Note: the PDK is modified. The flow below ran on ASAP7 with modified .lib files, in which the cells' delays, pin capacitances and power were randomly rescaled. The results are therefore not those of the original ASAP7. The other PDK files (.lef, .gds, wire RC) are unchanged.

===== config.mk =====
export PLATFORM = asap7
export DESIGN_NAME = average_nvals_acc
export DESIGN_NICKNAME = d
export VERILOG_FILES = /design/src/rtl/average_nvals_acc.sv
export SDC_FILE = /design/constraint.sdc
export NUM_CORES = 1
export LEC_CHECK = 0
export BUFFER_PORTS_ARGS = -buffer_cell BUFx2_ASAP7_75t_R
export CORE_UTILIZATION = 30
export CORNER = TC
export DETAILED_ROUTE_END_ITERATION = 8
export PLACE_DENSITY = 0.53
export REMOVE_ABC_BUFFERS = 1
export SLEW_MARGIN = 20
export SYNTH_ARGS = -nofsm -noshare
export SYNTH_HDL_FRONTEND = slang
export SYNTH_SLANG_ARGS = --single-unit
export TC_NLDM_LIB_FILES = /design/modified/asap7sc7p5t_AO_RVT_TT_nldm_211120.lib /design/modified/asap7sc7p5t_INVBUF_RVT_TT_nldm_220122.lib /design/modified/asap7sc7p5t_OA_RVT_TT_nldm_211120.lib /design/modified/asap7sc7p5t_SIMPLE_RVT_TT_nldm_211120.lib /design/modified/asap7sc7p5t_SEQ_RVT_TT_nldm_220123.lib

===== constraint.sdc =====
# times in ps, capacitances in fF
create_clock -name clk -period 460 [get_ports clk]
set_input_delay 92 -clock clk [delete_from_list [all_inputs] [get_ports clk]]
set_output_delay 92 -clock clk [all_outputs]
set_load 0.5 [all_outputs]

===== src/rtl/average_nvals_acc.sv =====
// Block averager: accumulates N = 2^LOG2_N unsigned samples, then spends one
// cycle dividing by N (shift, optional round-half-up) and pulses avg_valid.
module average_nvals_acc #(
  parameter int DATA_W = 16,
  parameter int LOG2_N = 2,
  parameter int ROUND  = 0
) (
  input  logic              clk,
  input  logic              reset_n,
  input  logic              enable,
  input  logic              sample_valid,
  input  logic [DATA_W-1:0] sample,
  output logic              sample_ready,
  output logic [DATA_W-1:0] avg,
  output logic              avg_valid,
  output logic              busy,
  output logic [LOG2_N:0]   count
);

  localparam int ACC_W = DATA_W + LOG2_N;
  localparam int CNT_W = LOG2_N + 1;
  localparam int N     = 1 << LOG2_N;
  // Rounding bias is half an LSB of the quotient; zero when truncating or N = 1.
  localparam int BIAS  = (ROUND != 0) ? ((1 << LOG2_N) >> 1) : 0;

  typedef enum logic [1:0] {
    S_IDLE,
    S_ACC,
    S_DIV
  } state_t;

  state_t              state, state_nx;
  logic [ACC_W-1:0]    acc, acc_nx;
  logic [CNT_W-1:0]    count_nx;
  logic [DATA_W-1:0]   avg_nx;
  logic                avg_valid_nx;
  logic                accept;
  logic                last_accept;
  logic [ACC_W:0]      quot;
  logic [DATA_W-1:0]   div_result;

  assign sample_ready = (state == S_ACC);
  assign busy         = ((state == S_ACC) && (count != '0)) || (state == S_DIV);
  assign accept       = sample_valid && sample_ready;
  assign last_accept  = accept && (count == CNT_W'(N - 1));

  // One spare bit absorbs the rounding bias; saturate anything above full scale.
  assign quot       = ({1'b0, acc} + (ACC_W + 1)'(BIAS)) >> LOG2_N;
  assign div_result = (|quot[ACC_W:DATA_W]) ? '1 : quot[DATA_W-1:0];

  always_comb begin
    // NOTE: every output of this block gets a default first so no path infers a latch.
    state_nx     = state;
    acc_nx       = acc;
    count_nx     = count;
    avg_nx       = avg;
    avg_valid_nx = 1'b0;
    case (state)
      S_IDLE: begin
        if (enable) state_nx = S_ACC;
      end
      S_ACC: begin
        if (!enable) begin
          // Dropping enable abandons the partial block, including a same-edge accept.
          state_nx = S_IDLE;
          acc_nx   = '0;
          count_nx = '0;
        end else if (accept) begin
          acc_nx = acc + ACC_W'(sample);
          if (last_accept) begin
            count_nx = '0;
            state_nx = S_DIV;
          end else begin
            count_nx = count + CNT_W'(1);
          end
        end
      end
      S_DIV: begin
        avg_nx       = div_result;
        avg_valid_nx = 1'b1;
        acc_nx       = '0;
        count_nx     = '0;
        state_nx     = enable ? S_ACC : S_IDLE;
      end
      default: state_nx = S_IDLE;
    endcase
  end

  always_ff @(posedge clk) begin
    // NOTE: reset is sampled on the clock edge (synchronous); state uses non-blocking
    // assignments so every register updates from pre-edge values.
    if (!reset_n) begin
      state     <= S_IDLE;
      acc       <= '0;
      count     <= '0;
      avg       <= '0;
      avg_valid <= 1'b0;
    end else begin
      state     <= state_nx;
      acc       <= acc_nx;
      count     <= count_nx;
      avg       <= avg_nx;
      avg_valid <= avg_valid_nx;
    end
  end

endmodule


===== asap7_excerpts/config.mk =====
# From asap7/config.mk (excerpt)
# A value set with ?= is a default, which the design's own settings replace.
export DONT_USE_CELLS          = *x1p*_ASAP7* *xp*_ASAP7*
export DONT_USE_CELLS          += SDF* ICG*
export IO_PLACER_H             ?= M4
export IO_PLACER_V             ?= M5
export PLACE_DENSITY ?= 0.60
export MIN_ROUTING_LAYER       ?= M2
export MIN_CLK_ROUTING_LAYER   ?= M4
export MAX_ROUTING_LAYER       ?= M7

===== asap7_excerpts/tech.lef =====
# From asap7/lef/asap7_tech_1x_201209.lef (excerpt)
LAYER M2
  TYPE ROUTING ;
  DIRECTION HORIZONTAL ;
  WIDTH 0.018 ;
  PITCH 0.045 0.036 ;
END M2
LAYER M3
  TYPE ROUTING ;
  DIRECTION VERTICAL ;
  PITCH 0.036 ;
  WIDTH 0.018 ;
END M3
LAYER M4
  TYPE ROUTING ;
  DIRECTION HORIZONTAL ;
  PITCH 0.048 ;
  WIDTH 0.024 ;
END M4
LAYER M5
  TYPE ROUTING ;
  DIRECTION VERTICAL ;
  PITCH 0.048 ;
  WIDTH 0.024 ;
END M5
LAYER M6
  TYPE ROUTING ;
  DIRECTION HORIZONTAL ;
  PITCH 0.064 ;
  WIDTH 0.032 ;
END M6
LAYER M7
  TYPE ROUTING ;
  DIRECTION VERTICAL ;
  PITCH 0.064 ;
  WIDTH 0.032 ;
  TYPE ROUTING ;
  DIRECTION VERTICAL ;
END M7
# From asap7/lef/asap7sc7p5t_28_R_1x_220121a.lef (excerpt)
SITE asap7sc7p5t
  CLASS CORE ;
  SIZE 0.054 BY 0.270 ;
END asap7sc7p5t

===== asap7_excerpts/setRC.tcl =====
# From asap7/setRC.tcl (excerpt)
# kohm/um and fF/um, for estimates until the routed wires are extracted.
set_layer_rc -layer M2 -resistance 4.62311E-02 -capacitance 1.84542E-01
set_layer_rc -layer M3 -resistance 3.63251E-02 -capacitance 1.53955E-01
set_layer_rc -layer M4 -resistance 2.03083E-02 -capacitance 1.89434E-01
set_layer_rc -layer M5 -resistance 1.93005E-02 -capacitance 1.71593E-01
set_layer_rc -layer M6 -resistance 1.18619E-02 -capacitance 1.76146E-01
set_layer_rc -layer M7 -resistance 1.25311E-02 -capacitance 1.47030E-01
set_wire_rc -signal -resistance 3.23151E-02 -capacitance 1.73323E-01
set_wire_rc -clock -resistance 5.13971E-02 -capacitance 1.44549E-01

===== asap7_excerpts/modified/cells.lib =====
/* modified .lib: these are not the original PDK's values */
/* Excerpt of the modified library that the flow read. Cells: for some kinds of gate, the type with
   the most instances after synthesis (run 1). Some cells of the worst setup path after synthesis
   (run 1) are included. Delay tables are given for some arcs of that path, cut to the rows and
   columns near its slews and loads. Of an arc's conditions, only those that set its delay on the
   path are kept. The other tables are samples, cut to their first index points. All files have the
   units and conditions of the first. Everything else is left out. */
/* /design/modified/asap7sc7p5t_AO_RVT_TT_nldm_211120.lib (modified) */
library (asap7sc7p5t_AO_RVT_TT_nldm_211120) {
  delay_model : table_lookup;
  capacitive_load_unit (1,ff);
  leakage_power_unit : "1pW";
  time_unit : "1ps";
  voltage_unit : "1V";
  input_threshold_pct_fall : 50;
  input_threshold_pct_rise : 50;
  nom_voltage : 0.7;
  output_threshold_pct_fall : 50;
  output_threshold_pct_rise : 50;
  slew_lower_threshold_pct_fall : 10;
  slew_lower_threshold_pct_rise : 10;
  slew_upper_threshold_pct_fall : 90;
  slew_upper_threshold_pct_rise : 90;
  lu_table_template (delay_template_7x7_x1) {
    variable_1 : input_net_transition;
    variable_2 : total_output_net_capacitance;
  }
  cell (AO21x1_ASAP7_75t_R) {
    area : 0.08748;
    leakage_power () {
      value : 75.2265;
    }
    pin (Y) {
      direction : output;
      function : "(A1 * A2) + (B)";
    }
    pin (A1) {
      direction : input;
      capacitance : 0.494862;
      rise_capacitance : 0.494862;
      fall_capacitance : 0.487256;
    }
    pin (A2) {
      direction : input;
      capacitance : 0.507318;
      rise_capacitance : 0.507318;
      fall_capacitance : 0.506953;
    }
    pin (B) {
      direction : input;
      capacitance : 0.507956;
      rise_capacitance : 0.502414;
      fall_capacitance : 0.507956;
    }
  }
  cell (AO32x1_ASAP7_75t_R) {
    area : 0.11664;
    pin (Y) {
      direction : output;
      function : "(A1 * A2 * A3) + (B1 * B2)";
      timing () {
        related_pin : "A3";
        timing_sense : positive_unate;
        timing_type : combinational;
        when : "(A1 * A2 * B1 * !B2)";
        cell_rise (delay_template_7x7_x1) {
          index_1 ("5, 10, 20, 40");
          index_2 ("0.72, 1.44");
          values ( \
            "23.2492, 27.0519", \
            "24.2759, 28.0762", \
            "26.0563, 29.8493", \
            "29.0868, 32.9201" \
          );
        }
      }
    }
    pin (A1) {
      direction : input;
      capacitance : 0.447135;
      rise_capacitance : 0.443675;
      fall_capacitance : 0.447135;
    }
    pin (A2) {
      direction : input;
      capacitance : 0.371016;
      rise_capacitance : 0.371016;
      fall_capacitance : 0.367732;
    }
    pin (A3) {
      direction : input;
      capacitance : 0.414141;
      rise_capacitance : 0.414141;
      fall_capacitance : 0.410335;
    }
    pin (B1) {
      direction : input;
      capacitance : 0.394315;
      rise_capacitance : 0.394315;
      fall_capacitance : 0.394303;
    }
    pin (B2) {
      direction : input;
      capacitance : 0.357008;
      rise_capacitance : 0.357008;
      fall_capacitance : 0.351972;
    }
  }
}
/* /design/modified/asap7sc7p5t_INVBUF_RVT_TT_nldm_220122.lib (modified) */
library (asap7sc7p5t_INVBUF_RVT_TT_nldm_211120) {
  lu_table_template (delay_template_7x7_x1) {
    variable_1 : input_net_transition;
    variable_2 : total_output_net_capacitance;
  }
  cell (BUFx2_ASAP7_75t_R) {
    area : 0.0729;
    leakage_power () {
      value : 107.777;
    }
    pin (Y) {
      direction : output;
      function : "A";
    }
    pin (A) {
      direction : input;
      capacitance : 0.646478;
      rise_capacitance : 0.646478;
      fall_capacitance : 0.646418;
    }
  }
  cell (BUFx3_ASAP7_75t_R) {
    area : 0.08748;
    pin (Y) {
      direction : output;
      function : "A";
      timing () {
        related_pin : "A";
        timing_sense : positive_unate;
        timing_type : combinational;
        cell_rise (delay_template_7x7_x1) {
          index_1 ("5, 10, 20");
          index_2 ("1.44, 2.88");
          values ( \
            "19.4766, 22.5336", \
            "21.7272, 24.7689", \
            "25.9071, 28.9187" \
          );
        }
      }
    }
    pin (A) {
      direction : input;
      capacitance : 0.761804;
      rise_capacitance : 0.761804;
      fall_capacitance : 0.761775;
    }
  }
  cell (INVx1_ASAP7_75t_R) {
    area : 0.04374;
    leakage_power () {
      value : 26.6026;
    }
    pin (Y) {
      direction : output;
      function : "!A";
      timing () {
        related_pin : "A";
        timing_sense : negative_unate;
        timing_type : combinational;
        cell_rise (delay_template_7x7_x1) {
          index_1 ("5, 10, 20");
          index_2 ("0.72, 1.44, 2.88");
          values ( \
            "10.9133, 15.5492, 24.6093", \
            "13.745, 18.3531, 27.3544", \
            "18.3173, 24.1244, 33.4401" \
          );
        }
      }
    }
    pin (A) {
      direction : input;
      capacitance : 0.719116;
      rise_capacitance : 0.719116;
      fall_capacitance : 0.718791;
    }
  }
}
/* /design/modified/asap7sc7p5t_OA_RVT_TT_nldm_211120.lib (modified) */
library (asap7sc7p5t_OA_RVT_TT_nldm_211120) {
  lu_table_template (delay_template_7x7_x1) {
    variable_1 : input_net_transition;
    variable_2 : total_output_net_capacitance;
  }
  power_lut_template (power_template_7x7_x1) {
    variable_1 : input_transition_time;
    variable_2 : total_output_net_capacitance;
  }
  cell (OA211x2_ASAP7_75t_R) {
    area : 0.11664;
    leakage_power () {
      value : 123.588;
    }
    pin (Y) {
      direction : output;
      function : "(A1 * B * C) + (A2 * B * C)";
      timing () {
        related_pin : "A1";
        timing_sense : positive_unate;
        timing_type : combinational;
        cell_rise (delay_template_7x7_x1) {
          index_1 ("5, 10");
          index_2 ("1.44, 2.88");
          values ( \
            "35.9479, 41.6688", \
            "37.8733, 43.6014" \
          );
        }
      }
      internal_power () {
        related_pin : "C";
        when : "(!A1 * A2 * B)";
        rise_power (power_template_7x7_x1) {
          index_1 ("5, 10, 20");
          index_2 ("1.44, 2.88");
          values ( \
            "0.277326, 0.286435", \
            "0.274421, 0.283735", \
            "0.272352, 0.280952" \
          );
        }
      }
    }
    pin (A1) {
      direction : input;
      capacitance : 0.575949;
      rise_capacitance : 0.570085;
      fall_capacitance : 0.575949;
    }
    pin (A2) {
      direction : input;
      capacitance : 0.609951;
      rise_capacitance : 0.609648;
      fall_capacitance : 0.609951;
    }
    pin (B) {
      direction : input;
      capacitance : 0.464698;
      rise_capacitance : 0.464698;
      fall_capacitance : 0.457308;
    }
    pin (C) {
      direction : input;
      capacitance : 0.477256;
      rise_capacitance : 0.477256;
      fall_capacitance : 0.46711;
    }
  }
}
/* /design/modified/asap7sc7p5t_SIMPLE_RVT_TT_nldm_211120.lib (modified) */
library (asap7sc7p5t_SIMPLE_RVT_TT_nldm_211120) {
  lu_table_template (delay_template_7x7_x1) {
    variable_1 : input_net_transition;
    variable_2 : total_output_net_capacitance;
  }
  power_lut_template (power_template_7x7_x1) {
    variable_1 : input_transition_time;
    variable_2 : total_output_net_capacitance;
  }
  cell (AND2x6_ASAP7_75t_R) {
    area : 0.17496;
    pin (Y) {
      direction : output;
      function : "(A * B)";
      timing () {
        related_pin : "B";
        timing_sense : positive_unate;
        timing_type : combinational;
        cell_rise (delay_template_7x7_x1) {
          index_1 ("10, 20, 40");
          index_2 ("5.76, 11.52, 23.04");
          values ( \
            "24.9361, 29.6502, 37.885", \
            "28.1908, 32.8595, 41.1379", \
            "33.8347, 38.4874, 46.8162" \
          );
        }
      }
    }
    pin (A) {
      direction : input;
      capacitance : 1.26861;
      rise_capacitance : 1.26861;
      fall_capacitance : 1.23928;
    }
    pin (B) {
      direction : input;
      capacitance : 1.22278;
      rise_capacitance : 1.22198;
      fall_capacitance : 1.22278;
    }
  }
  cell (AND3x1_ASAP7_75t_R) {
    area : 0.08748;
    leakage_power () {
      value : 102.775;
    }
    pin (Y) {
      direction : output;
      function : "(A * B * C)";
    }
    pin (A) {
      direction : input;
      capacitance : 0.731296;
      rise_capacitance : 0.730486;
      fall_capacitance : 0.731296;
    }
    pin (B) {
      direction : input;
      capacitance : 0.685739;
      rise_capacitance : 0.685739;
      fall_capacitance : 0.670965;
    }
    pin (C) {
      direction : input;
      capacitance : 0.68484;
      rise_capacitance : 0.68484;
      fall_capacitance : 0.668703;
    }
  }
  cell (MAJx2_ASAP7_75t_R) {
    area : 0.13122;
    leakage_power () {
      value : 121.917;
    }
    pin (Y) {
      direction : output;
      function : "(A * B) + (A * C) + (B * C)";
      timing () {
        related_pin : "A";
        timing_sense : positive_unate;
        timing_type : combinational;
        cell_rise (delay_template_7x7_x1) {
          index_1 ("5, 10");
          index_2 ("1.44, 2.88");
          values ( \
            "28.7846, 33.8923", \
            "30.744, 35.8416" \
          );
        }
      }
    }
    pin (A) {
      direction : input;
      capacitance : 0.723118;
      rise_capacitance : 0.722677;
      fall_capacitance : 0.723118;
    }
    pin (B) {
      direction : input;
      capacitance : 1.36453;
      rise_capacitance : 1.35371;
      fall_capacitance : 1.36453;
    }
    pin (C) {
      direction : input;
      capacitance : 1.1604;
      rise_capacitance : 1.1604;
      fall_capacitance : 1.1594;
    }
  }
  cell (NAND2x1_ASAP7_75t_R) {
    area : 0.08748;
    leakage_power () {
      value : 70.2513;
    }
    pin (Y) {
      direction : output;
      function : "(!A) + (!B)";
      timing () {
        related_pin : "A";
        timing_sense : negative_unate;
        timing_type : combinational;
        cell_rise (delay_template_7x7_x1) {
          index_1 ("5, 10");
          index_2 ("0.72, 1.44");
          values ( \
            "10.6884, 13.7415", \
            "12.4553, 15.6086" \
          );
        }
      }
    }
    pin (A) {
      direction : input;
      capacitance : 1.0793;
      rise_capacitance : 1.0793;
      fall_capacitance : 1.03983;
    }
    pin (B) {
      direction : input;
      capacitance : 1.07946;
      rise_capacitance : 1.07784;
      fall_capacitance : 1.07946;
    }
  }
  cell (NOR2x1_ASAP7_75t_R) {
    area : 0.08748;
    leakage_power () {
      value : 65.6502;
    }
    pin (Y) {
      direction : output;
      function : "(!A * !B)";
      timing () {
        related_pin : "A";
        timing_sense : negative_unate;
        timing_type : combinational;
        cell_rise (delay_template_7x7_x1) {
          index_1 ("5, 10");
          index_2 ("0.72, 1.44");
          values ( \
            "9.02126, 11.7484", \
            "10.4828, 13.2314" \
          );
        }
      }
    }
    pin (A) {
      direction : input;
      capacitance : 1.16158;
      rise_capacitance : 1.11794;
      fall_capacitance : 1.16158;
    }
    pin (B) {
      direction : input;
      capacitance : 1.17993;
      rise_capacitance : 1.17993;
      fall_capacitance : 1.17706;
    }
  }
  cell (OR3x1_ASAP7_75t_R) {
    area : 0.08748;
    leakage_power () {
      value : 70.1384;
    }
    pin (Y) {
      direction : output;
      function : "(A) + (B) + (C)";
    }
    pin (A) {
      direction : input;
      capacitance : 0.66249;
      rise_capacitance : 0.66249;
      fall_capacitance : 0.660141;
    }
    pin (B) {
      direction : input;
      capacitance : 0.619429;
      rise_capacitance : 0.606752;
      fall_capacitance : 0.619429;
    }
    pin (C) {
      direction : input;
      capacitance : 0.61975;
      rise_capacitance : 0.60589;
      fall_capacitance : 0.61975;
    }
  }
  cell (OR4x1_ASAP7_75t_R) {
    area : 0.10206;
    pin (Y) {
      direction : output;
      function : "(A) + (B) + (C) + (D)";
      timing () {
        related_pin : "B";
        timing_sense : positive_unate;
        timing_type : combinational;
        cell_fall (delay_template_7x7_x1) {
          index_1 ("10, 20");
          index_2 ("0.72, 1.44");
          values ( \
            "44.9011, 50.0812", \
            "47.6711, 52.8373" \
          );
        }
      }
    }
    pin (A) {
      direction : input;
      capacitance : 0.667716;
      rise_capacitance : 0.667716;
      fall_capacitance : 0.663598;
    }
    pin (B) {
      direction : input;
      capacitance : 0.618078;
      rise_capacitance : 0.606003;
      fall_capacitance : 0.618078;
    }
    pin (C) {
      direction : input;
      capacitance : 0.61351;
      rise_capacitance : 0.601472;
      fall_capacitance : 0.61351;
    }
    pin (D) {
      direction : input;
      capacitance : 0.6353;
      rise_capacitance : 0.621367;
      fall_capacitance : 0.6353;
    }
  }
  cell (XNOR2x2_ASAP7_75t_R) {
    area : 0.16038;
    leakage_power () {
      value : 189.23;
    }
    pin (Y) {
      direction : output;
      function : "(A * B) + (!A * !B)";
      timing () {
        related_pin : "A";
        timing_sense : positive_unate;
        timing_type : combinational;
        when : "B";
        cell_rise (delay_template_7x7_x1) {
          index_1 ("5, 10");
          index_2 ("1.44, 2.88");
          values ( \
            "20.3331, 23.7646", \
            "21.4052, 24.8363" \
          );
        }
      }
      internal_power () {
        related_pin : "B";
        when : "!A";
        rise_power (power_template_7x7_x1) {
          index_1 ("5, 10");
          index_2 ("1.44, 2.88, 5.76");
          values ( \
            "0.558248, 0.567183, 0.575963", \
            "0.553734, 0.562299, 0.570758" \
          );
        }
      }
    }
    pin (A) {
      direction : input;
      capacitance : 1.02129;
      rise_capacitance : 1.01681;
      fall_capacitance : 1.02129;
    }
    pin (B) {
      direction : input;
      capacitance : 0.987365;
      rise_capacitance : 0.987365;
      fall_capacitance : 0.877559;
    }
  }
}
/* /design/modified/asap7sc7p5t_SEQ_RVT_TT_nldm_220123.lib (modified) */
library (asap7sc7p5t_SEQ_RVT_TT_nldm_220123) {
  lu_table_template (delay_template_7x7) {
    variable_1 : input_net_transition;
    variable_2 : total_output_net_capacitance;
  }
  power_lut_template (passive_power_template_7x1) {
    variable_1 : input_transition_time;
  }
  cell (DFFHQNx1_ASAP7_75t_R) {
    area : 0.2916;
    leakage_power () {
      value : 110.274;
    }
    pin (QN) {
      direction : output;
      function : "IQN";
      timing () {
        related_pin : "CLK";
        timing_sense : non_unate;
        timing_type : rising_edge;
        cell_fall (delay_template_7x7) {
          index_1 ("5, 10");
          index_2 ("2.88, 5.76");
          values ( \
            "65.4288, 79.222", \
            "67.3582, 81.1519" \
          );
        }
      }
    }
    pin (CLK) {
      direction : input;
      capacitance : 0.427262;
      rise_capacitance : 0.42702;
      fall_capacitance : 0.427262;
      internal_power () {
        when : "(!D * !QN)";
        fall_power (passive_power_template_7x1) {
          index_1 ("5, 10, 20");
          values ( \
            "0.734511, 0.730118, 0.722568" \
          );
        }
      }
    }
    pin (D) {
      direction : input;
      capacitance : 0.50294;
      rise_capacitance : 0.50294;
      fall_capacitance : 0.500135;
    }
    ff (IQN,IQNN) {
      clocked_on : "CLK";
      next_state : "!D";
    }
  }
}

Results with the modified .lib:
# Word-level counts from Yosys, hierarchy flattened
# Index checks and enable logic that the tools add are counted.
classes:
  n_reduce_logical: 9
  eq_ne: 6
  n_mux: 14
  n_addsub: 2
op_table:
  columns: ["op", "n"]
  rows:
  - ["18-bit 2-to-1 mux", 2]
  - ["18-bit one-hot mux with 2 select lines", 1]
  - ["18-bit by 16-bit adder with 18-bit output", 1]
  - ["3-bit 2-to-1 mux", 3]
  - ["2-bit 2-to-1 mux", 4]
  - ["3-bit by 2-bit inequality test with 1-bit output, second input constant", 2]
  - ["2-bit one-hot mux with 3 select lines", 1]
  - ["3-bit one-hot mux with 2 select lines", 1]
  - ["3-bit by 1-bit adder with 3-bit output, second input constant", 1]
  - ["3-bit by 2-bit equality test with 1-bit output, second input constant", 1]
  - ["1-bit logical AND", 3]
  - ["3-bit AND reduction", 1]
  - ["3-bit nonzero test", 1]
  - ["2-bit by 1-bit equality test with 1-bit output, second input constant", 1]
  - ["2-bit equality test, second input constant", 1]
  - ["2-bit logical NOT", 1]
  - ["1-bit 2-to-1 mux", 2]
  - ["2-bit inequality test, second input constant", 1]
  - ["2-bit AND reduction", 1]
  - ["2-bit nonzero test", 1]
  - ["1-bit logical OR", 1]
totals:
  output_inout_bits: 22
  regBits: 40
  inputBits: 20
  elab_cells: 36

# Depth between registers and ports, before layout
# Gate-level depths: netlist (run 1).
depth:
  ltp_word: 7
  ltp_mapped: 10
  ltp_nobuf: 8

# Worst setup path before layout (run 1)
# OpenSTA, ideal clock, no wires.
synth_timing:
  kind: "reg-to-reg"
  from: "register state[0]"
  to: "register acc[12]"
  n_path_buf: 2
  slack_ps: 84.8
  stages_incl_launch_ff: 11
  t_required_ps: 441.6
  t_arrival_ps: 356.8
  synth_period_minus_slack_ps: 375.2
  setup_time_ps: 18.4
  path_cell_list: "DFFHQNx1 -> INVx4 -> AND2x6 -> INVx5 -> OR3x1 -> BUFx6f -> OR4x1 -> INVx1 -> OR5x1 -> AO32x1 -> BUFx3"
synth_via:
  elab_chain_len: 4
  elab_cells_between_ends: 7
  classes_between: "eq/ne (3); mux (1); reduce/logical (3)"
synth_rtl:
  columns: ["item", "line", "source"]
  rows:
  - ["start, declared", "32", "state_t state, state_nx;"]
  - ["start signal, assigned", "99", "state <= state_nx;"]
  - ["2-bit by 1-bit equality test with 1-bit output *", "42", "assign sample_ready = (state == S_ACC);"]
  - ["named net sample_ready", "13", "output logic sample_ready,"]
  - ["1-bit logical AND", "44", "assign accept = sample_valid && sample_ready;"]
  - ["3-bit by 2-bit inequality test with 1-bit output (no source line)", null, null]
  - ["2-bit AND reduction (no source line)", null, null]
  - ["end signal, assigned", "100", "acc <= acc_nx;"]
  - ["end, declared", "33", "logic [ACC_W-1:0] acc, acc_nx;"]
# Mark *: on every way through the listed nets, which the timed path passes. The rest lies on a longest branch.
# A chain may end at the register's enable or synchronous reset.

# Worst setup path after layout (run 1)
layout_timing:
  from: "register state[1]"
  to: "output port busy"
layout_via:
  elab_chain_len: 3
  elab_cells_between_ends: 4
  classes_between: "eq/ne (2); reduce/logical (2)"
layout_rtl:
  columns: ["item", "line", "source"]
  rows:
  - ["2-bit by 1-bit equality test with 1-bit output", "43", "assign busy = ((state == S_ACC) && (count != '0)) || (state == S_DIV);"]
  - ["1-bit logical AND", "43", null]
  - ["1-bit logical OR *", "43", null]
  - ["end, declared", "16", "output logic busy,"]
# Every way passes the cells marked *; elsewhere a longest branch is shown, timed or not.

# The excerpt's cells in the synthesized netlist (run 1)
synth_cells_by_type:
  columns: ["lib_cell", "n", "total_area_um2"]
  rows:
  - ["INVx1", 49, 2.143]
  - ["DFFHQNx1", 40, 11.664]
  - ["OA211x2", 28, 3.266]
  - ["AND3x1", 23, 2.012]
  - ["OR3x1", 20, 1.750]
  - ["XNOR2x2", 18, 2.887]
  - ["NAND2x1", 17, 1.487]
  - ["AO21x1", 13, 1.137]
  - ["BUFx2", 11, 0.802]
  - ["MAJx2", 5, 0.656]
  - ["AO32x1", 5, 0.583]
  - ["OR4x1", 5, 0.510]
  - ["NOR2x1", 5, 0.437]
  - ["BUFx3", 4, 0.350]
  - ["AND2x6", 1, 0.175]
  - ["other types (25)", 113, 13.005]
  - ["total", 357, 42.865]

# Cell delays on the worst setup path before layout (run 1)
# OpenSTA, ideal clock, no wires.
synth_path_start:
  kind: "reg-to-reg"
  launch_clk_at_ps: 0.0
synth_path_arcs:
  columns: ["lib_cell", "pins", "edge_in_out", "input_transition_ps", "load_cap_fF", "cell_delay_ps", "t_out_ps"]
  rows:
  - ["DFFHQNx1", "CLK to QN", "rise to fall", 0.0, 4.54, 71.5, 71.5]
  - ["INVx4", "A to Y", "fall to rise", 50.4, 4.90, 32.1, 103.6]
  - ["AND2x6", "B to Y", "rise to rise", 36.9, 6.71, 33.7, 137.3]
  - ["INVx5", "A to Y", "rise to fall", 17.0, 2.52, 12.7, 150.0]
  - ["OR3x1", "C to Y", "fall to fall", 12.6, 1.46, 42.3, 192.3]
  - ["BUFx6f", "A to Y", "fall to fall", 21.7, 6.01, 30.7, 223.0]
  - ["OR4x1", "B to Y", "fall to fall", 14.9, 0.72, 46.3, 269.3]
  - ["INVx1", "A to Y", "fall to rise", 17.8, 0.51, 15.7, 285.0]
  - ["OR5x1", "B to Y", "rise to rise", 16.5, 0.41, 25.4, 310.4]
  - ["AO32x1", "A3 to Y", "rise to rise", 11.7, 0.76, 24.8, 335.2]
  - ["BUFx3", "A to Y", "rise to rise", 14.5, 0.50, 21.6, 356.8]
synth_path_end:
  t_arrival_ps: 356.8
  t_required_ps: 441.6
  slack_ps: 84.8

Results with the modified .lib:
==> results of run 1 <==
[layout make-up]
| class | count | area, sq um |
|---|---|---|
| timing repair buffer | 46 | 3.485 |
| fill | 691 | 89.46 |
| clock buffer | 8 | 0.9040 |
| inverter | 58 | 2.741 |
| tap | 86 | 2.508 |
| multi-input combinational | 243 | 27.16 |
| sequential | 40 | 11.66 |
[report_power, final]
| group | total, W | switching (W) | internal, W |
|---|---|---|---|
| Sequential | 0.000139 | 0.00000313 | 0.000136 |
| Combinational | 0.0000686 | 0.0000318 | 0.0000369 |
| Clock | 0.0000911 | 0.0000338 | 0.0000573 |
[through the flow]
step	power, W	setup WS (ps)	hold slack, ps	utilization
6_report	0.0002987	32.81	41.98	0.3514
5_1_grt	0.0003068	16.43	39.43	0.3514
4_1_cts	0.0003006	29.64	40.99	0.3514
3_5_place_dp	0.0002134	40.30	66.07	0.3448
3_3_place_gp	0.0002133	43.58	65.59	0.3448
2_1_floorplan	0.0001973	1.734	63.40	-
[sequential cells by signal (all words and copies together), names as in the netlist]
name / count
avg: 16
state: 2
acc: 18
avg_valid: 1
count: 3
[worst paths after layout]
path	slack, ps	start	end	cells after the start
hold / removal	42	enable	state[0]$_SDFFE_PN0P_	2
setup / recovery	33	state[1]$_SDFFE_PN0P_	busy	5
hold reg to reg	65	acc[8]$_SDFFE_PN0P_	acc[8]$_SDFFE_PN0P_	1
setup reg to reg	76	acc[12]$_SDFFE_PN0P_	acc[14]$_SDFFE_PN0P_	8
[per-layer routing]
metal	vias up	global-route usage	part of all wire
M1	1325	-	-
M2	1746	0.1329	0.43
M3	128	0.1193	0.49
M4	27	0.01287	0.046
M5	0	0.01874	0.032
M6	0	0	0
M7	-	0	0
[cells by family (layout without fill, tap and decap cells)]
family | count (synthesis) | after routing | share of synthesized area
buf+inv | 74 | 112 | 0.09422
flops | 40 | 40 | 0.2721
xor+xnor | 22 | 22 | 0.08265
simple gates | 112 | 112 | 0.2401
fa+ha+maj | 5 | 5 | 0.01531
compound gates | 104 | 104 | 0.2956
[cell usage in the layout (no fill, tap or decap), types with 17 or more instances in the layout]
| cell | count |
|---|---|
| AND2x2 | 21 |
| AND3x1 | 23 |
| BUFx2 | 42 |
| DFFHQNx1 | 40 |
| INVx1 | 49 |
| NAND2x1 | 17 |
| OA211x2 | 28 |
| OA21x2 | 17 |
| OR3x1 | 20 |
| XNOR2x2 | 18 |
[worst reg2reg max path: cells and delay by family, from the launching register on]
family	cells	stage delay, ps
buffers and inverters	1	54
AO/OA/AOI/OAI	5	202
flip-flops	1	74
AND/OR/NAND/NOR	2	56
==> qor.txt, run 1 <==
Total die area -> 194.7 sq um
DR WL/cell -> 1.938 microns
CP top delay family -> buffers and inverters
Drt drc -> 0
Clock Tree Root -> BUFx4
1st-iter DRT viols -> 42
CP arrival -> 335 ps
Synth Flop Type -> DFFHQNx1
Largest area contributor in the netlist -> DFFHQNx1
Clk Latency, worst-skew pair -> 75 ps
HP Class -> in2reg
Largest net degree at the start of global routing -> 23
TritonCTS Sinks -> 40
Post-Route WL -> 932 microns
Initial Util -> 0.3108
Most frequent cell after synthesis -> INVx1
M4 wire length -> 43 microns
P_leak -> 32.35 nW
Worst setup EP type -> output pin
Synth top area cells -> DFFHQNx1 (27%), OA211x2 (7.6%), XNOR2x2 (6.7%)
Synth warn -> 1
Fin nets -> 414
Cells after DPL -> 473
Post-route setup TNS -> 0 ps
Unrepaired setup endpoints after global routing -> no
Vias in the first global route -> 3095
Post-synth top area share -> 0.2721
Cell area after layout -> 48.46 sq um
Non-Filler Instances -> 481
Via count -> 3226
MaxCap Viol Count -> 0
Critical path class -> reg2out
Worst vdd ir -> 0.001787 V
DR WL M3 -> 458 microns
Worst-path cell chain -> INVx1 > AND2x2 > INVx1 > OAI21x1 > BUFx2
Total gr overflow -> 0
Largest stage delay, worst path -> 75 ps
Slowest CP cell -> DFFHQNx1
GP Congestion -> 0.5460
Ys async rst share -> 0
Cells after Synth -> 357
PwrDens -> 6163 nW/um^2
Register area share after synthesis -> 0.2721
Share of layout cells above drive strength 1 -> 0.4329
Die Width -> 13.95 microns
Critical Path Most Common Cell -> INVx1
Post-place instance area -> 47.56 sq um
Status -> finished, final reports clean
ANT nets after route -> 0
I/O pin count -> 42
CORE AREA -> 137.9 sq um
Vias per std cell -> 6.707
Resized Gates After CTS -> 0
Most frequent cells after synthesis -> INVx1 (49), DFFHQNx1 (40), OA211x2 (28), AND3x1 (23), AND2x2 (21)
Clk buf depth -> 2
Tmin final -> 427.2 ps
Post-DP HPWL -> 731.6 microns
CTS buffer count -> 5
FF+latch count, synth -> 40
Row count -> 43
Headroom to the max-slew limit -> 0.6841
CP Launch Type -> flip-flop
Bufs and invs on worst path -> 3
IO Port Bufs -> 41
ANT cells -> 0
Fmax -> 2341 MHz
Worst clock skew -> 5.429 ps
Cell area after synthesis -> 42.87 sq um
Pins over their slew limit -> 0
Final Setup Violations -> 0
Cts hold-fix bufs -> 0
Worst-path fanout max -> 20
Area Overhead vs Synth -> 13.06%
Fin. Hold Viols -> 0
Synth cell types -> 40
CTS tree -> done
All-layer global routing usage -> 0.05857
First-pass GRT wire length -> 1472 microns
Slew at the pin closest to its max-slew limit -> 101.1 ps
Die Y -> 13.95 microns
DRT Pass-1 Iters -> 3
M2 WL -> 400 microns
Syn avg cell area -> 0.1201 sq um
Clock Pin Slew Worst Setup and Hold Paths -> 31 ps
Worst EP required -> 368 ps
Post-CTS Setup Bufs -> 0
Fin crit share -> 0.9287
H-tree depth -> 2
(Power assumes the default switching activity.)
==> inputs of run 2 (changes only) <==
--- a/config.mk
+++ b/config.mk
@@ -6,12 +6,12 @@
 export NUM_CORES = 1
 export LEC_CHECK = 0
 export BUFFER_PORTS_ARGS = -buffer_cell BUFx2_ASAP7_75t_R
-export CORE_UTILIZATION = 30
+export CORE_UTILIZATION = 55
 export CORNER = TC
 export DETAILED_ROUTE_END_ITERATION = 8
-export PLACE_DENSITY = 0.53
+export PLACE_DENSITY = 0.82
+export RECOVER_POWER = 50
 export REMOVE_ABC_BUFFERS = 1
-export SLEW_MARGIN = 20
 export SYNTH_ARGS = -nofsm -noshare
 export SYNTH_HDL_FRONTEND = slang
 export SYNTH_SLANG_ARGS = --single-unit
Results with the modified .lib:
==> run 2 against run 1 <==
  * Setup slack got worse by 10 ps
  * Largest power group unchanged
  * Combinational power shrank 0.7%
  * Via count rose by 5.4%
==> qor.txt, run 2 (synthesis results as in run 1) <==
1st-iter DRT viols -> 92 (+120%)
Worst r2r src -> acc[12]$_SDFFE_PN0P_
Worst setup EP type -> output pin
Vias in the first global route -> 3125 (+0.97%)
Headroom to the max-slew limit -> 0.6268 (-0.05730)
Layout fillers -> 433 (-37%)
Sw frac -> 0.2286 (-0.001375)
Resized Gates After CTS -> 0 (unchanged)
DR WL/cell -> 1.883 microns (-2.8%)
PwrDens -> 6535 nW/um^2 (+6.0%)
ANT cells -> 0 (unchanged)
H-tree depth -> 2 (unchanged)
Net Sw Power -> 0.00007170 W (+4.4%)
Area Overhead vs Synth -> 11.97%
Initial Util -> 0.5636 (+0.2529)
Clk pwr share -> 0.341 (+0.036)
Post-DP HPWL -> 678.3 microns (-7.3%)
Cts hold-fix bufs -> 0 (unchanged)
ANT nets after route -> 0 (unchanged)
Critical path class -> reg2out
Most flop-heavy register -> acc
Max FFs per register -> 18 (unchanged)
Total gr overflow -> 0 (unchanged)
Clock Pin Slew Worst Setup and Hold Paths -> 52 ps (+21 ps)
Worst EP required -> 368 ps (about the same)
All-layer global routing usage -> 0.09306 (+0.03449)
Worst vdd ir -> 0.002697 V (+51%)
Int Pwr -> 0.0002419 W (+5.2%)
Die Y -> 10.83 microns (-22%)
First-pass GRT wire length -> 1391 microns (-5.5%)
DRT Pass-1 Iters -> 3 (unchanged)
Post-place instance area -> 46.95 sq um (-1.3%)
Fin nets -> 415 (+0.24%)
Post-CTS Setup Bufs -> 0 (unchanged)
Fin. Hold Viols -> 0 (unchanged)
Post-route setup TNS -> 0 ps (unchanged)
Vias per std cell -> 7.393 (+10%)
IO Port Bufs -> 41 (unchanged)
Tmin final -> 437.2 ps (+10.03 ps)
Most frequent cells in the layout -> INVx1 (49), BUFx2 (48), DFFHQNx1 (40)
GRT M3 Usage -> 0.1981 (+0.07887)
M4 Track Usage GR -> 0.01807 (+0.005207)
Part of the power in registers -> 0.442 (-0.023)
Worst clock skew -> 8.325 ps (+2.896 ps)
Status -> finished, final reports clean
Place WS -> 42.28 ps (+1.979 ps)
Slew at the pin closest to its max-slew limit -> 119.4 ps (+18.33 ps)
Total die area -> 117.2 sq um (-40%)
P_leak -> 32.60 nW (+0.76%)
Die Width -> 10.83 microns (-22%)
Fin crit share -> 0.9505 (+0.02181)
CTS tree -> done
Post-Route WL -> 866 microns (-7.1%)
TritonCTS Sinks -> 40 (unchanged)
CORE AREA -> 76.05 sq um (-45%)
I/O pin count -> 42 (unchanged)
Largest registers -> acc x18, avg x16, count x3
Hold_sp -> enable
Fmax -> 2287 MHz (-2.3%)
Clock Tree Root -> BUFx2
Drt drc -> 0 (unchanged)
CP arrival -> 345 ps (+10 ps)
Final Total Pwr -> 0.0003137 W (+5.0%)
Reg2Reg Setup Slack -> 70 ps (-6 ps)
Pins over their slew limit -> 0 (unchanged)
HP Class -> in2reg
Most common cell after layout, fill and taps aside -> INVx1
Share of layout cells above drive strength 1 -> 0.4343 (+0.001432)
Largest net degree at the start of global routing -> 28 (+22%)
Clk Latency, worst-skew pair -> 75 ps (about the same)
Via count -> 3401 (+5.4%)
MaxCap Viol Count -> 0 (unchanged)
Unrepaired setup endpoints after global routing -> no
Clk buf depth -> 2 (unchanged)
GP Congestion -> 0.5953 (+9.0%)
CP Launch Type -> flip-flop
Most Crowded Layer GR -> M2
Critical path launch point -> state[1]$_SDFFE_PN0P_
Row count -> 32 (-26%)
Combinational share of power -> 0.217 (-0.013)
M2 Use GR -> 0.2044 (+0.07145)
CTS buffer count -> 5 (unchanged)
Worst setup margin -> 22.77 ps (-10.03 ps)
Worst-path fanout max -> 20 (unchanged)
Final Setup Violations -> 0 (unchanged)
Cell area after layout -> 48.00 sq um (-0.96%)
## run 2: worst paths after layout
path | to | cells past startpoint
max reg2reg | acc[13]$_SDFFE_PN0P_ | 8
min | state[0]$_SDFFE_PN0P_ | 2
max | busy | 5
min reg2reg | acc[8]$_SDFFE_PN0P_ | 1
## run 2: layout make-up
type / instances / area, sq um / share of cell area
clock buffer: 7 / 1.006 / 0.02096
clock inverter: 1 / 0.07290 / 0.001519
timing repair buffer: 47 / 3.485 / 0.07260
multi-input combinational: 243 / 27.16 / 0.5659
tap: 64 / 1.866 / 0.03888
inverter: 58 / 2.741 / 0.05711
sequential: 40 / 11.66 / 0.2430
## run 2: worst max-delay path: stages (launching register included)
cell and delay, ps:
DFFHQNx1 81, INVx1 29, AND2x2 53, INVx1 47, OAI21x1 26, BUFx2 32
## run 2: routing by layer
metal	vias up	wire, microns
M1	1326	-
M3	204	437
M7	-	0
M2	1833	315
M6	0	0
M5	0	33
M4	38	79
## run 2: metrics by stage
step / hold WS (ps) / instances / util
finish: 37.32 / 460 / 0.6311
global route: 36.35 / 460 / 0.6311
CTS: 37.02 / 460 / 0.6315
detailed placement: 66.54 / 452 / 0.6173
global placement: 64.92 / 452 / 0.6173
floorplan: 63.40 / 341 / -
## run 2: power by group through the flow
stage	sequential [W]	combinational [W]	clock (W)
CTS	0.000139	0.0000679	0.000107
global placement	0.000145	0.0000672	0
detailed placement	0.000145	0.0000677	0
finish	0.000139	0.0000681	0.000107
floorplan	0.000145	0.0000526	0
global route	0.000139	0.0000702	0.000110
==> inputs of run 3 (changes only) <==
--- a/config.mk
+++ b/config.mk
@@ -6,10 +6,11 @@
 export NUM_CORES = 1
 export LEC_CHECK = 0
 export BUFFER_PORTS_ARGS = -buffer_cell BUFx2_ASAP7_75t_R
-export CORE_UTILIZATION = 55
+export CORE_ASPECT_RATIO = 1.2
+export CORE_UTILIZATION = 59
 export CORNER = TC
 export DETAILED_ROUTE_END_ITERATION = 8
-export PLACE_DENSITY = 0.82
+export PLACE_DENSITY = 0.86
 export RECOVER_POWER = 50
 export REMOVE_ABC_BUFFERS = 1
 export SYNTH_ARGS = -nofsm -noshare
Results with the modified .lib:
==> run 3 against run 2 <==
  * Worst hold slack gained 3.1 ps
  * Via count shrank 3.4%
  * Sequential share of layout area grew 0.082 points
  * Global-route usage is essentially flat
  * Sequential power is essentially flat
  * Die area shrank 5.4%
  * Critical path type unchanged
  * Critical endpoint unchanged
==> qor.txt, run 3 (synthesis results as in run 1) <==
Pins over their slew limit -> 0 (unchanged)
CTS tree -> done
Fin crit share -> 0.9346 (-0.01588)
Fin. Hold Viols -> 0 (unchanged)
Most flop-heavy register -> acc
MaxCap Viol Count -> 0 (unchanged)
Int Pwr -> 0.0002128 W (-12%)
Net Sw Power -> 0.00006951 W (-3.1%)
ANT nets after route -> 0 (unchanged)
Die Width -> 9.781 microns (-9.7%)
Clock Pin Slew Worst Setup and Hold Paths -> 50 ps (-3 ps)
Most frequent cells in the layout -> INVx1 (49), BUFx2 (48), DFFHQNx1 (39)
ANT cells -> 0 (unchanged)
Unrepaired setup endpoints after global routing -> no
Slowest CP cell -> DFFHQNx2
DR WL/cell -> 1.787 microns (-5.1%)
Post-Route WL -> 831 microns (-4.0%)
DRT Pass-1 Iters -> 4 (+1)
Slew at the pin closest to its max-slew limit -> 133.2 ps (+13.80 ps)
1st-iter DRT viols -> 73 (-21%)
Combinational share of power -> 0.240 (+0.023)
Fin nets -> 416 (+0.24%)
Total die area -> 110.9 sq um (-5.4%)
Clk buf depth -> 2 (unchanged)
Share of layout cells above drive strength 1 -> 0.4383 (+0.003944)
WHS -> 40.37 ps (+3.052 ps)
Worst-path fanout max -> 20 (unchanged)
Via count -> 3286 (-3.4%)
P_leak -> 32.35 nW (-0.76%)
I/O pin count -> 42 (unchanged)
Clk Latency, worst-skew pair -> 73 ps (-2 ps)
M4 wire length -> 60 microns (-24%)
Most common cell after layout, fill and taps aside -> INVx1
Largest net degree at the start of global routing -> 30 (+7.1%)
Die Y -> 11.34 microns (+4.7%)
Cells after DPL -> 455 (+0.66%)
Fmax -> 2326 MHz (+1.7%)
GP Congestion -> 0.5549 (-6.8%)
Post-DP HPWL -> 640.6 microns (-5.6%)
Non-Filler Instances -> 465 (+1.1%)
Headroom to the max-slew limit -> 0.5837 (-0.04314)
Worst vdd ir -> 0.001645 V (-39%)
Vias per std cell -> 7.067 (-4.4%)
PwrDens -> 5894 nW/um^2 (-9.8%)
Post-route setup TNS -> 0 ps (unchanged)
Worst-path cell chain -> INVx1 > AND2x2 > INVx1 > OAI21x1 > BUFx2
First-pass GRT wire length -> 1367 microns (-1.7%)
H-tree depth -> 2 (unchanged)
Part of the power in registers -> 0.491 (+0.049)
Sw frac -> 0.2462 (+0.01764)
Final Total Pwr -> 0.0002823 W (-10%)
Clk pwr share -> 0.269 (-0.072)
Total gr overflow -> 0 (unchanged)
Worst r2r src -> acc[12]$_SDFFE_PN0P_
Critical Path Most Common Cell -> INVx1
CP Launch Type -> flip-flop
Critical path class -> reg2out
Final Setup Violations -> 0 (unchanged)
TritonCTS Sinks -> 40 (unchanged)
Worst setup EP type -> output pin
Tmin final -> 429.9 ps (-7.306 ps)
Vias in the first global route -> 3137 (+0.38%)
Row count -> 34 (+6.3%)
Drt drc -> 0 (unchanged)
Worst clock skew -> 6.992 ps (-1.333 ps)
Hold_sp -> enable
M2 WL -> 314 microns (-0.32%)
CP arrival -> 338 ps (-7 ps)
HP Class -> in2reg
Top Metal Used -> M5
Worst EP required -> 368 ps (about the same)
Max FFs per register -> 18 (unchanged)
CORE AREA -> 70.89 sq um (-6.8%)
Largest registers -> acc x18, avg x16, count x3
Area Overhead vs Synth -> 11.74%
IO Port Bufs -> 41 (unchanged)
Critical path launch point -> state[1]$_SDFFE_PN0P_
Clock Tree Root -> BUFx2
Initial Util -> 0.6047 (+0.04104)
CTS buffer count -> 5 (unchanged)
Status -> finished, final reports clean
DR WL M3 -> 415 microns (-5.0%)
Largest stage delay, worst path -> 86 ps (+6 ps)
All-layer global routing usage -> 0.09298 (about the same)
## run 3: critical path, delay by kind of cell, from the launching register on
kind | cells | cell delay [ps]
and+or+nand+nor | 1 | 56
DFF | 1 | 86
AOI/OAI and AO/OA | 1 | 20
buffers and inverters | 3 | 102
## run 3: final cells by class
cell class | count | area, sq um
fill | 401 | 22.99
clock buffer | 7 | 0.6853
clock inverter | 1 | 0.07290
timing repair buffer | 48 | 3.572
inverter | 58 | 2.741
tap | 68 | 1.983
multi-input combinational | 243 | 27.16
sequential | 40 | 11.68
## run 3: per-stage QoR
stage | utilization | worst slack [ps] | cell area (sq um)
after detailed placement | 0.6635 | 40.41 | 47.04
final | 0.6756 | 30.08 | 47.90
after floorplan | - | 1.734 | 41.57
after global placement | 0.6635 | 46.87 | 47.04
after CTS | 0.6744 | 8.031 | 47.81
after global routing | 0.6756 | 14.04 | 47.90
## run 3: metal layers
metal | up-vias | track usage
M7 | - | 0
M4 | 36 | 0.01739
M1 | 1328 | -
M3 | 165 | 0.1998
M6 | 0 | 0
M2 | 1757 | 0.1966
M5 | 0 | 0.03619
## run 3: power by group through the flow
stage          Clock [W]  Sequential, W  Combinational, W
2_1_floorplan          0       0.000145         0.0000526
3_3_place_gp           0       0.000145         0.0000673
3_5_place_dp           0       0.000145         0.0000676
4_1_cts        0.0000762       0.000139         0.0000679
5_1_grt        0.0000793       0.000139         0.0000701
6_report       0.0000759       0.000139         0.0000677
## run 3: what timing repair did
action / in CTS / in global routing
gates resized for setup: 1 / 0
setup buffers: 0 / 2
endpoints found under the setup margin: 1 / 1
hold buffers: 0 / 0
## run 3: path summary, 6_finish.rpt
| kind | to | slack, ps | depth (start not counted) |
|---|---|---|---|
| worst max-delay path | busy | 30 | 5 |
| worst max register to register | acc[14]$_SDFFE_PN0P_ | 72 | 8 |
| worst min register to register | acc[8]$_SDFFE_PN0P_ | 65 | 1 |
| worst min-delay path | state[0]$_SDFFE_PN0P_ | 40 | 2 |
